**src/rtl/io_pkg.sv**
```systemverilog
// rtl/io_pkg.sv - shared types and constants for the character-output path
// Contents: default requester count, arbiter state enum, ASCII constants
// shared with the output units (TAG_BASE, CR, LF).
package io_pkg;

    localparam int N_REQ_DEFAULT = 4;

    typedef enum logic [1:0] {
        IDLE = 2'd0,
        TAG  = 2'd1,
        XFER = 2'd2
    } state_t;

    localparam logic [6:0] TAG_BASE = 7'd48;
    localparam logic [6:0] CR       = 7'd13;
    localparam logic [6:0] LF       = 7'd10;

endpackage

```
**src/rtl/io_rr_pick.sv**
```systemverilog
// rtl/io_rr_pick.sv - combinational round-robin picker
// Ports: req [N-1:0] request vector, ptr index of the last winner,
//        valid high when any request is set, idx first requester at or
//        after ptr+1, wrapping at N-1 -> 0 (N need not be a power of two).
module io_rr_pick #(
    parameter int N  = 4,
    parameter int PW = (N > 1) ? $clog2(N) : 1
) (
    input  logic [N-1:0]  req,
    input  logic [PW-1:0] ptr,
    output logic          valid,
    output logic [PW-1:0] idx
);

    int          cand;
    logic [PW-1:0] cand_idx;

    // Scan from the farthest candidate to the nearest so the nearest
    // requester after ptr is the final assignment.
    always_comb begin
        valid    = 1'b0;
        idx      = '0;
        cand     = 0;
        cand_idx = '0;
        for (int k = N; k >= 1; k--) begin
            cand = int'(ptr) + k;
            if (cand >= N) begin
                cand = cand - N;
            end
            cand_idx = PW'(cand);
            if (req[cand_idx]) begin
                valid = 1'b1;
                idx   = cand_idx;
            end
        end
    end

endmodule

```
**src/rtl/io_tx_arbiter.sv**
```systemverilog
// rtl/io_tx_arbiter.sv - block-granular round-robin arbiter in front of UartTX
// Ports: clk, reset (sync, active-high); req/load/last [N_REQ], data [7*N_REQ]
//        from the output units; gnt (registered one-hot), ready [N_REQ];
//        uart_load/uart_data to UartTX, uart_ready from UartTX; busy.
// Optional macro IO_ARB_TAG_EN: prefix a block with ASCII '0'+index when the
//        requester differs from the previously served one.
module io_tx_arbiter
    import io_pkg::*;
#(
    parameter int N_REQ = N_REQ_DEFAULT
) (
    input  logic                 clk,
    input  logic                 reset,
    input  logic [N_REQ-1:0]     req,
    input  logic [N_REQ-1:0]     load,
    input  logic [7*N_REQ-1:0]   data,
    input  logic [N_REQ-1:0]     last,
    output logic [N_REQ-1:0]     gnt,
    output logic [N_REQ-1:0]     ready,
    output logic                 uart_load,
    output logic [6:0]           uart_data,
    input  logic                 uart_ready,
    output logic                 busy
);

    localparam int PW = $clog2(N_REQ);

    state_t        state, state_n;
    logic [PW-1:0] g, g_n;
    logic [PW-1:0] ptr, ptr_n;
    logic          pick_valid;
    logic [PW-1:0] pick_idx;
    logic [6:0]    data_g;
    logic          req_g, load_g, last_g, accept, release_blk;

`ifdef IO_ARB_TAG_EN
    logic          prev_valid;
`endif

    io_rr_pick #(.N(N_REQ), .PW(PW)) u_pick (
        .req   (req),
        .ptr   (ptr),
        .valid (pick_valid),
        .idx   (pick_idx)
    );

    always_comb begin
        data_g = '0;
        for (int i = 0; i < N_REQ; i++) begin
            if (g == PW'(i)) begin
                data_g = data[7*i +: 7];
            end
        end
    end

    assign req_g  = req[g];
    assign load_g = load[g];
    assign last_g = last[g];
    assign accept = load_g & uart_ready;

    always_comb begin
        state_n     = state;
        g_n         = g;
        ptr_n       = ptr;
        release_blk = 1'b0;
        ready       = '0;
        uart_load   = 1'b0;
        uart_data   = '0;
        case (state)
            IDLE: begin
                if (pick_valid) begin
                    g_n     = pick_idx;
                    state_n = XFER;
`ifdef IO_ARB_TAG_EN
                    // ptr doubles as the previously served index.
                    if (!prev_valid || pick_idx != ptr) begin
                        state_n = TAG;
                    end
`endif
                end
            end
`ifdef IO_ARB_TAG_EN
            TAG: begin
                // An abandon here still waits for the tag byte to go out.
                if (uart_ready) begin
                    uart_load = 1'b1;
                    uart_data = TAG_BASE + 7'(g);
                    if (req_g) begin
                        state_n = XFER;
                    end else begin
                        release_blk = 1'b1;
                    end
                end
            end
`endif
            XFER: begin
                ready[g]  = uart_ready;
                uart_load = accept;
                uart_data = data_g;
                if ((accept && last_g) || (!req_g && !accept)) begin
                    release_blk = 1'b1;
                end
            end
            default: state_n = IDLE;
        endcase
        if (release_blk) begin
            state_n = IDLE;
            ptr_n   = g;
        end
        // A partial block is dropped on reset: nothing reaches the UART.
        if (reset) begin
            ready     = '0;
            uart_load = 1'b0;
            uart_data = '0;
        end
    end

    always_ff @(posedge clk) begin
        if (reset) begin
            state <= IDLE;
            g     <= '0;
            ptr   <= PW'(N_REQ - 1);
            gnt   <= '0;
        end else begin
            state <= state_n;
            g     <= g_n;
            ptr   <= ptr_n;
            gnt   <= (state_n == IDLE) ? '0 : (N_REQ'(1) << g_n);
        end
    end

`ifdef IO_ARB_TAG_EN
    always_ff @(posedge clk) begin
        if (reset) begin
            prev_valid <= 1'b0;
        end else if (release_blk) begin
            prev_valid <= 1'b1;
        end
    end
`endif

    assign busy = (state != IDLE);

endmodule
```
**config.mk**
```make
export PLATFORM = asap7
export DESIGN_NAME = io_tx_arbiter
export DESIGN_NICKNAME = d
export VERILOG_FILES = /design/src/rtl/io_pkg.sv /design/src/rtl/io_rr_pick.sv /design/src/rtl/io_tx_arbiter.sv
export SDC_FILE = /design/constraint.sdc
export NUM_CORES = 1
export LEC_CHECK = 0
export ABC_CLOCK_PERIOD_IN_PS = 800
export BUFFER_PORTS_ARGS = -buffer_cell BUFx3_ASAP7_75t_R
export CELL_PAD_IN_SITES_DETAIL_PLACEMENT = 0
export CELL_PAD_IN_SITES_GLOBAL_PLACEMENT = 1
export CORE_MARGIN = 2
export CORE_UTILIZATION = 36
export CORNER = WC
export CTS_CLUSTER_DIAMETER = 20
export DETAILED_ROUTE_END_ITERATION = 7
export PLACE_DENSITY_LB_ADDON = 0.1
export SYNTH_ARGS = -nofsm -noshare
export SYNTH_HDL_FRONTEND = slang
export SYNTH_SLANG_ARGS = --single-unit
```
**constraint.sdc**
```tcl
# times in ps, capacitances in fF
create_clock -name clk -period 800 [get_ports clk]
set_input_delay 200 -clock clk [delete_from_list [all_inputs] [get_ports clk]]
set_output_delay 200 -clock clk [all_outputs]
set_load 1 [all_outputs]
```
==> results of run 1 <==
-- stage by stage --
step	total power, W	util	cell area, sq um	worst slack [ps]	hold WS [ps]
after floorplan	0.0000404	-	15.2	233	115
after global placement	0.0000470	0.513	20.5	195	121
after detailed placement	0.0000474	0.513	20.5	186	124
after CTS	0.0000581	0.524	20.9	119	123
after global routing	0.0000603	0.524	20.9	97.5	127
final	0.0000578	0.524	20.9	122	124
-- kinds of logic after synthesis --
group / synth area share
buffers and inverters: 0.132
and+or+nand+nor: 0.398
DFF: 0.173
AOI/OAI and AO/OA: 0.297
-- worst paths after layout --
kind / startpoint / endpoint / slack [ps] / cells past startpoint
min reg2reg: ptr[0] / ptr[0] / 124 / 2
min: ptr[0] / ptr[0] / 124 / 2
max reg2reg: g[0] / gnt[2] / 223 / 6
max: g[1] / uart_load / 122 / 5
-- cell usage in the layout (no fill, tap or decap), drive strengths merged --
master | netlist | routed
AND2 | 22 | 22
AND3 | 5 | 5
AND4 | 6 | 6
AO21 | 14 | 14
AO221 | 1 | 1
AO32 | 2 | 2
AOI21 | 5 | 5
AOI211 | 1 | 1
AOI221 | 1 | 1
BUF | 15 | 64
DFFHQN | 9 | 9
INV | 15 | 15
NAND2 | 11 | 11
NOR2 | 3 | 3
OA21 | 1 | 1
OA211 | 13 | 13
OA222 | 1 | 1
OAI22 | 1 | 1
OR2 | 1 | 1
OR3 | 17 | 17
OR4 | 1 | 1
-- tightest hold or removal path, stage by stage, from the launching register on --
cell	delay [ps]
DFFHQNx1_ASAP7_75t_R	96
AND2x2_ASAP7_75t_R	38
AOI21x1_ASAP7_75t_R	13
-- cells in the mapped netlist, drive strengths merged --
| cell type | instances |
|---|---|
| OR4 | 1 |
| BUF | 15 |
| OA21 | 1 |
| OR2 | 1 |
| DFFHQN | 9 |
| AND2 | 22 |
| AOI221 | 1 |
| AO21 | 14 |
| OA222 | 1 |
| AND4 | 6 |
| NAND2 | 11 |
| NOR2 | 3 |
| AO32 | 2 |
| AOI21 | 5 |
| AND3 | 5 |
| OR3 | 17 |
| INV | 15 |
| AOI211 | 1 |
| OA211 | 13 |
| OAI22 | 1 |
| AO221 | 1 |
-- area by class of cell --
type | count | area [sq um] | area share
flip-flops and latches | 9 | 2.62 | 0.126
well taps | 46 | 1.34 | 0.0642
repair buffers | 60 | 5.23 | 0.250
multi-input cells | 106 | 10.6 | 0.506
inverters | 15 | 0.714 | 0.0342
clock buffers | 4 | 0.423 | 0.0202
-- per-layer routing --
metal / vias to the layer above / routed length, microns
M5: 0 / 41
M1: 604 / -
M3: 113 / 193
M2: 733 / 154
M7: - / 0
M4: 36 / 57
M6: 0 / 0
-- registers in the layout, indices dropped and copies added (netlist names) --
register	flops
gnt	4
g	2
ptr	2
state	1
-- where the power goes --
group          switching, W  internal (W)
clock            0.00000386    0.00000706
sequential       0.00000356     0.0000135
combinational     0.0000127     0.0000169
==> impl_summary.md, run 1 <==
Route
The post-detailed-route count of antenna-violating nets is 0. The final layout contains routed wiring with a total length of about 450 microns. The number of detailed-routing iterations run before antenna repair is 2. The number of violations reported at the end of detailed-routing iteration 0 is 54. The mean number of vias per cell is roughly 6.2. The remaining routing DRC violations is 0. Dividing the detail-routed wire length by the instance count gives approximately 1.9 microns.

The via count of the routed design is 1486.

Logic synthesis
The average size of a mapped cell is approximately 0.10 sq um. The post-synth net total is ~190. The register area share after synthesis is 0.173. The number of distinct library cells after synthesis is 29. In this run, synthesis produced a sequential element count of 9. In this run the cell area of the synthesized design comes to roughly 15 sq um. For this run, the number of Yosys warnings is 1. Of the post-synthesis cell area, the dominant cell type holds 0.173. By area the synthesized netlist is led by DFFHQNx1_ASAP7_75t_R, AND2x2_ASAP7_75t_R, OA211x2_ASAP7_75t_R. Counting every instance in the synthesized netlist gives between 100 and 150. The largest total area in the synthesized netlist belongs to DFFHQNx1_ASAP7_75t_R.

Timing
Dividing the final minimum period by the clock period gives 0.848. Setup violations remaining at the end of the flow were counted as 0. Setup repair after global routing left no endpoint under its margin. The count of final max-slew check failures is 0. On the final layout, the worst clock skew is between 3 and 4 ps. In this run the tightest slew margin relative to its limit is 0.238. The number of hold violations in the final report is 0. For the pin with the worst max-slew slack, the measured transition is between 200 and 250 ps. The final critical delay including setup and external delays is roughly 680 ps.

Static timing analysis puts the maximum clock frequency at ~1500 MHz. In the final timing run, aggregate negative setup slack is 0 ps.

Placed design
During placement, the flow inserted port buffers numbering 59. The placed wire-length estimate after detailed placement is between 300 and 400 microns. The number of cells after detailed placement is 236. At the end of routability-driven placement, the weighted congestion stood at about 0.54.

Setup path
The kind of critical path is reg -> out. The signal on the critical path passes through INVx3, AOI21x1, NAND2x1, OA211x2, BUFx3. Along the worst path, the maximum fanout reaches 23. STA classifies the critical path startpoint as a flop. The cell with the largest stage delay on the worst path is DFFHQNx1_ASAP7_75t_R. The number of buffers and inverters on the critical path is 2. In this design, the stage delay of the slowest critical-path cell is roughly 180 ps. The endpoint kind of the worst setup timing path is an output port. Grouping stages by cell kind, the critical path spends the most delay in flip-flops. The signal arrival time at the worst endpoint is approximately 480 ps. The required time at the worst-slack endpoint is about 600 ps.

GRT
For this run, global-route usage on M3 was measured as 0.0900. The fraction of M2 tracks used by global routing is 0.0866. The number of global-route vias before repair was around 1500. The layer with the highest usage after global routing is M3. The M4 layer usage reported by global route is 0.0310. The total track usage is 0.0476. Summed over all layers, the global routing overflow is 0. The maximum number of pins on one net before global-route repair is 24. The first global-routing pass estimated 690 microns of wire.

Layout
Of the cells placed in the final design, the portion with a size suffix greater than 1 is 0.572. The fill cell total of the finished layout is 238. The post-layout instance count excluding filler cells is 240.

The area overhead of the layout relative to synthesis is 37.5%. In the final design database the tool counted roughly 240 nets. The number of diodes is 0.

CTS
The setup fix buffers added after clock tree synthesis is 0. The tree built by TritonCTS fans out to 9 sinks. The TritonCTS clock tree is done. The number of gates resized after cts is 0. The maximum clock path buffer count is 2. The clock latency on the worst-skew pair is around 58 ps. The number of buffers added by the clock tree synthesis step is 3.

The H-tree depth is 1. Clock-pin slew was measured on the worst setup and hold paths at 30 ps. The master cell of the clock root buffer is BUFx2_ASAP7_75t_R.

The number of hold buffers added after CTS is 0.

Die
60 I/O pins were placed. The row count is 23. The area of the die is 110 sq um. The initial core utilization is 0.381.

The x dimension of the die is between 10 and 15 microns. The core region is between 30 and 40 sq um. The vertical die dimension is 10.5 microns.

Power and ir drop
The power per cell area is ~2800 nW/um^2. The leakage power figure is 277 nW. The highest ir drop seen on vdd is 0.660 mV.

Worst hold path
The worst hold path belongs to the class reg -> reg.

Status
The run finished with clean final reports.

Flow run
Across the run, the number of max-cap violations was 0.
Note: power is estimated with default switching activity, not from simulation.
==> run 2: changes to the inputs <==
Settings changed: ABC_AREA set to 1, ABC_CLOCK_PERIOD_IN_PS 800 to 646, CORE_UTILIZATION 36 to 37.
Clock period 800 ps to 646 ps, I/O delays scaled along.
==> run 2 against run 1 <==
Against the previous run:
- hold slack gained 3.6 ps
- critical path depth is the same
- setup slack lost 76 ps
- combinational power grew to 4.9 times the previous value
- register-to-register slack lost 92 ps
- die area grew 16%
- critical path type unchanged
- largest cell class unchanged
- highest routed layer unchanged
==> impl_summary.md, run 2 <==
GRT
The number of global-route vias before repair is 1642. In the global route stage, overall resource usage came out at 0.0504. The wire length of the first global-routing pass is 826 microns. Entering global routing, the biggest net connects 13 pins.

Global routing finished with a remaining overflow of 0.

Timing
The relative max-transition margin is 0.304. The final critical-path setup slack is 45.5 ps. Setup repair after global routing left no endpoint under its margin.

At the pin with the least slew margin, the transition time is ~220 ps. The final critical delay including setup and external delays is ~600 ps. Setup violations remaining at the end of the flow were counted as 0. The final setup TNS is 0 ps.

The count of final max-slew check failures is 0. The number of hold violations in the final report came to 0. The clock tree skew after final layout is around 4.6 ps. Static timing analysis puts the maximum clock frequency at about 1700 MHz.

Dividing the final minimum period by the clock period gives 0.930.

Logic synthesis
The average size of a mapped cell is between 0.1 and 0.15 sq um. The share of async-settable or async-resettable flops after synthesis is 0. For this run, the number of Yosys warnings is 1. Summed over all instances, the cell type with the most area after synthesis is DFFHQNx1_ASAP7_75t_R.

Of the post-synthesis cell area, the dominant cell type holds 0.134. The combined area of all synthesized cells is roughly 20 sq um. The most numerous cell in the Yosys netlist is NOR2x1_ASAP7_75t_R.

The post-synth net total is approximately 220. By count the netlist is led by NOR2x1_ASAP7_75t_R, INVx1_ASAP7_75t_R, NAND2x1_ASAP7_75t_R. The count of state elements after synthesis is 9. Sorting the synthesized cells by area gives the leading types as DFFHQNx1_ASAP7_75t_R, NOR2x1_ASAP7_75t_R, AOI21x1_ASAP7_75t_R. For this run, the leading register cell type out of synthesis is DFFHQNx1_ASAP7_75t_R. The number of distinct library cells after synthesis is 26. For this run, the register share of the synthesized area comes to 0.134. The instance count of the mapped netlist is about 180.

CTS
After clock tree synthesis, the clock-pin slew on the worst setup and hold paths is 29 ps. The maximum clock path buffer count is 2. The tree is rooted in a BUFx2_ASAP7_75t_R. The number of clock sinks is 9. The number of hold buffers added after CTS was 0. The H-tree depth is 1.

TritonCTS built the clock tree. The clock latency on the worst-skew pair is about 58 ps. Once the clock tree was built, the setup fixing pass inserted 0 buffers. The number of buffers added by the clock tree synthesis step is 3.

The number of gates resized after cts is 0.

Layout
More flip-flops sit in one register than any other, and that register is gnt. The post-layout instance count excluding filler cells is 290. The area overhead of the layout relative to synthesis is 31.6%. The number of flip-flops under the largest register name is 4. The number of diodes is 0.

The share of final-layout standard cells stronger than drive strength 1 is 0.420. Fill cells in the final layout number 270. In the layout the commonest cells are BUFx3_ASAP7_75t_R, NOR2x1_ASAP7_75t_R, INVx1_ASAP7_75t_R, NAND2x1_ASAP7_75t_R.

The library cell used most frequently in the layout, excluding fill and tap cells, is BUFx3_ASAP7_75t_R. After the last flow step, the layout net total stands at 282. The largest registers in the layout are gnt: 4 flops, g: 2 flops, ptr: 2 flops.

Route
The wire length per cell is between 1.5 and 2 microns. For this run, the detailed router's first-pass iteration total came to 3. Detailed routing inserted a total of 1707 vias.

The final layout contains routed wiring with a total length of approximately 530 microns. The first routing iteration left 68 violations. Once detail routing completed, the nets flagged for antenna violations numbered 0. After detailed routing, the number of vias per cell comes to 5.89. The remaining routing DRC violations is 0.

Placed design
The number of buffers added on ports is roughly 60. The placed wire-length estimate after detailed placement is 478 microns. The worst setup timing slack at the placement stage is approximately 110 ps. Routability-driven placement finished with a final weighted congestion of between 0.5 and 0.6. The number of cells after detailed placement is about 290.

Flow run
The total of max-cap violations is 0.

Power and ir drop
For this design the ratio of total power to cell area is roughly 7400 nW/um^2. The worst-case IR drop observed on VDD is between 1 and 1.5 mV. After layout, the design draws a total of about 0.00019 W.

The leakage power figure is ~300 nW.

Setup path
The signal arrival time at the worst endpoint is between 400 and 500 ps. The critical path in this run is classified as reg -> out. The endpoint kind of the worst setup timing path is an output port. The largest fanout of any net on the critical path is 12.

The worst setup path is launched from a flop. STA puts the critical path data required time at between 400 and 500 ps.

Die
The die is 11.3 microns wide. The initial core utilization is 0.387. The area of the die is 127 sq um. During I/O placement, the number of pins put on the boundary was 60. The core region is between 50 and 60 sq um. The row count is 26. The vertical die dimension is 11.3 microns.

Status
The run finished with clean final reports.

Worst hold path
The worst hold path belongs to the class in -> reg.
==> run 2: worst paths after layout <==
path                            startpoint            to  slack (ps)  cells past startpoint
worst max-delay path                  g[1]  uart_data[4]          45                      5
worst min-delay path                 reset          g[1]         128                      2
worst min register to register      ptr[1]        ptr[1]         133                      2
worst max register to register      ptr[0]        gnt[3]         131                      8
==> run 2: cell type report <==
type                       count  area (sq um)  area share
clock buffer                   4         0.292      0.0113
inverter                      26          1.24      0.0479
multi-input combinational    137          14.8       0.573
sequential                     9          2.62       0.101
tap                           52          1.52      0.0586
timing repair buffer          62          5.38       0.208
==> run 2: critical path, stage by stage (launching register included) <==
cell and delay, ps:
DFFHQNx1_ASAP7_75t_R 136, INVx2_ASAP7_75t_R 77, NOR2x2_ASAP7_75t_R 52, AO221x1_ASAP7_75t_R 48
AND3x1_ASAP7_75t_R 38, BUFx3_ASAP7_75t_R 28
==> run 2: cells by family after synthesis <==
logic type | synth area share
xor gates and xnor gates | 0.0163
and+or+nand+nor | 0.411
buffers and inverters | 0.113
AOI/OAI and AO/OA | 0.326
DFF | 0.134
==> run 2: per-layer routing <==
| layer | global-route usage | vias up | routed length, microns |
|---|---|---|---|
| M7 | 0 | - | 0 |
| M6 | 0 | 0 | 0 |
| M5 | 0.0208 | 0 | 36 |
| M4 | 0.0138 | 27 | 40 |
| M3 | 0.0950 | 84 | 236 |
| M2 | 0.115 | 888 | 219 |
| M1 | - | 708 | - |
==> run 2: metrics by stage <==
| stage | hold WS, ps | area [sq um] | utilization |
|---|---|---|---|
| floorplan | 119 | 19.7 | - |
| global route | 127 | 25.9 | 0.509 |
| global placement | 135 | 25.6 | 0.503 |
| detailed placement | 133 | 25.6 | 0.503 |
| CTS | 127 | 25.9 | 0.509 |
| finish | 128 | 25.9 | 0.509 |
==> run 2: power breakdown <==
| part | switching [W] | internal, W |
|---|---|---|
| sequential | 0.0000105 | 0.0000234 |
| clock | 0.00000458 | 0.00000486 |
| combinational | 0.0000851 | 0.0000619 |
| total | 0.000100 | 0.0000902 |
==> run 3: changes to the inputs <==
Settings changed: ABC_AREA 1 to not set, CORE_UTILIZATION 37 to 33.
==> run 3 against run 2 <==
Against the previous run:
- clock power down 1%
- global-route usage down 0.39 points
- via count down 14%
- first-iteration DRC count down 56%
- critical path depth down 1
- non-clock buffer count unchanged
- maximum frequency up 3.7%
- hold slack worse by 4.4 ps
- combinational power down 73%
- total power down 64%
- utilization down 2.6 points
- sequential power down 42%
- critical endpoint is now uart_load
- largest power group unchanged
==> impl_summary.md, run 3 (synthesized netlist as in run 1, its figures left out) <==
Status
The flow ran to the end, and the final reports show no timing, DRC or antenna violations.

Layout
The most common library cell in the layout ignoring fill and taps is BUFx3_ASAP7_75t_R. The area growth from synthesis to layout is 38.0%. The top cell types in the final layout, fill and taps aside, are BUFx3_ASAP7_75t_R, AND2x2_ASAP7_75t_R, OR3x1_ASAP7_75t_R, AO21x1_ASAP7_75t_R, OA211x2_ASAP7_75t_R. The fill cell total of the finished layout is about 260. The multi-input logic area is between 10 and 15 sq um. In the final layout, the registers with the most flip-flops are gnt: 4 flops, g: 2 flops, ptr: 2 flops. The register with the most flip-flops in the final layout is gnt. Of the cells placed in the final design, the portion with a size suffix greater than 1 is 0.577. The post-layout instance count excluding filler cells is approximately 240. The sequential cells in the finished layout cover a total of roughly 2.6 sq um. The register with the most flip-flops in the layout has 4 of them.

For this run, the post-layout net count is 240. The number of antenna diodes in the final layout is 0.

Die
The initial utilization of the core area, before any placement, comes to 0.350. The floorplan step defined a core boundary enclosing 43.4 sq um. The boundary pin count is 60. From bottom edge to top edge, the die measures around 11 microns. The x dimension of the die is ~11 microns. The row count is 24. The die covers between 100 and 150 sq um.

Timing
The worst path needs 579 ps of the cycle, external delays included. Setup repair after global routing left no endpoint under its margin. The clock tree skew after final layout is 3.77 ps. For the pin with the worst max-slew slack, the measured transition is ~200 ps. Setup violations remaining at the end of the flow were counted as 0. The count of final max-slew check failures came to 0. In the final timing run, aggregate negative setup slack is 0 ps. The achievable clock frequency is roughly 1700 MHz. The number of hold violations in the final report came to 0. The fraction of the cycle the final worst path needs is 0.896. Headroom to the max-slew limit came out at 0.392.

Setup path
The launch point of the worst path is g[0]. The worst register-to-register path begins at g[0]. The maximum cell stage delay along the critical path is between 150 and 200 ps.

The signal arrival time at the worst endpoint is roughly 420 ps. The cell family contributing the most delay on the critical path is flip-flops. The kind of critical path is reg -> out. The worst register-to-register path has a depth of 6. The critical path runs through a total of 4 cells. The termination of the worst setup path is uart_load. STA puts the critical path data required time at about 480 ps. For this design, the slowest cell found on the critical path is DFFHQNx1_ASAP7_75t_R. Traced cell by cell, the critical path runs through INVx2, NAND2x1, OA211x2, BUFx3. The endpoint kind of the worst setup timing path is an output port. The capturing point of the worst reg2reg path is gnt[0]. STA classifies the critical path startpoint as a flop. Along the worst path, the maximum fanout reaches 18. The register-to-register path setup slack is around 99 ps.

Together, buffers and inverters on the worst path number 2.

Route
The detailed router placed about 1500 vias in this run. In this run, the number of DRC markers left after iteration 0 of detailed routing was 30. The remaining routing DRC violations is 0.

For this run, the detailed router's first-pass iteration total came to 3. The mean number of vias per cell is between 6 and 7. The routed design has around 450 microns of wire.

The post-detailed-route count of antenna-violating nets is 0. The wire length per cell is 1.83 microns.

Power and ir drop
For this design the total switching power over the nets is between 0.00002 and 0.000025 W. The analysis attributes to cell leakage a power of about 280 nW. Internal power comes to approximately 0.000043 W.

The share of total power in combinational logic is 0.574. VDD sags by at most 0.690 mV. The proportion of total power due to net switching is 0.367. The power per cell area is between 3000 and 4000 nW/um^2.

The share of total power dissipated in the clock network is 0.138. The share of total power dissipated in sequential elements is 0.288.

CTS
After clock tree synthesis, the clock-pin slew on the worst setup and hold paths is between 20 and 30 ps. The maximum clock path buffer count is 2. TritonCTS built the clock tree. At the later pin of the worst-skew pair, clock insertion delay measures around 58 ps. CTS saw 9 sinks. The setup fix buffers added after clock tree synthesis is 0. The tree is rooted in a BUFx2_ASAP7_75t_R. Hold repair after CTS inserted 0 buffers.

The number of buffers added by the clock tree synthesis step is 3. Post-CTS repair changed the size of 0 cells. The H-tree depth is 1.

Flow run
The tool flagged a number of max-cap violations equal to 0.

GRT
The maximum number of pins on one net before global-route repair is 20. The total track usage is 0.0465. The number of global-route vias before repair is about 1500. For this run the aggregate overflow at the end of global routing stands at 0. The wire length of the first global-routing pass is about 700 microns.

Placed design
The number of cells after detailed placement is between 200 and 250. The number of buffers added on ports is 59. Detailed placement finished with a half-perimeter wire length of 383 microns. Routability-driven placement finished with a final weighted congestion of between 0.5 and 0.6.

Worst hold path
The worst hold path belongs to the class reg -> reg.
run 3: cell count changes in the layout (fill, tap and decap cells not counted), moves of 8 or more:
cell                 previous run  this run
OAI21x1_ASAP7_75t_R            16         0
AOI21x1_ASAP7_75t_R            16         5
NAND2x2_ASAP7_75t_R            11         1
AND2x2_ASAP7_75t_R              5        21
OR3x1_ASAP7_75t_R               6        17
NAND2x1_ASAP7_75t_R            20        10
OA211x2_ASAP7_75t_R             0        13
NOR2x1_ASAP7_75t_R             23         3
INVx1_ASAP7_75t_R              20        12
run 3: per-stage QoR:
step                power (W)   util  hold WS, ps  setup WS (ps)  cell area (sq um)
finish              0.0000679  0.484          123           67.1               21.0
global route        0.0000707  0.484          128           48.3               21.0
CTS                 0.0000680  0.484          124           70.0               21.0
detailed placement  0.0000591  0.477          124            102               20.7
global placement    0.0000588  0.477          125            114               20.7
floorplan           0.0000499      -          115            118               15.2
run 3: power groups by stage:
stage | clock [W] | sequential (W) | combinational (W)
2_1_floorplan | 0 | 0.0000190 | 0.0000309
3_3_place_gp | 0 | 0.0000199 | 0.0000388
3_5_place_dp | 0 | 0.0000200 | 0.0000391
4_1_cts | 0.00000924 | 0.0000196 | 0.0000392
5_1_grt | 0.0000100 | 0.0000197 | 0.0000410
6_report | 0.00000936 | 0.0000195 | 0.0000390
run 3: worst min-delay path by stage:
stage | cells after the start | from | end | slack [ps]
global placement | 2 | ptr[0] | ptr[0] | 125
floorplan | 2 | ptr[0] | ptr[0] | 115
global route | 2 | ptr[0] | ptr[0] | 128
CTS | 2 | ptr[0] | ptr[0] | 124
detailed placement | 2 | ptr[0] | ptr[0] | 124
finish | 2 | ptr[0] | ptr[0] | 123
run 3: metal layers:
layer	track usage	routed length [microns]	vias up
M1	-	-	608
M2	0.0884	150	731
M3	0.0906	195	97
M4	0.0212	50	34
M5	0.0273	51	0
M6	0	0	0
M7	0	0	-
run 3: cell type report:
cell class                      count  share of cell area
Sequential cell                     9               0.125
Timing Repair Buffer               62               0.256
Inverter                           15              0.0341
Tap cell                           48              0.0667
Multi-Input combinational cell    106               0.504
Clock buffer                        4              0.0139
run 3: worst reg2reg max path, stage by stage, from the launching register on:
cell	delay, ps
DFFHQNx1_ASAP7_75t_R	161
INVx2_ASAP7_75t_R	88
OA211x2_ASAP7_75t_R	89
OA222x2_ASAP7_75t_R	50
AO21x2_ASAP7_75t_R	48
NAND2x2_ASAP7_75t_R	35
AND4x2_ASAP7_75t_R	57
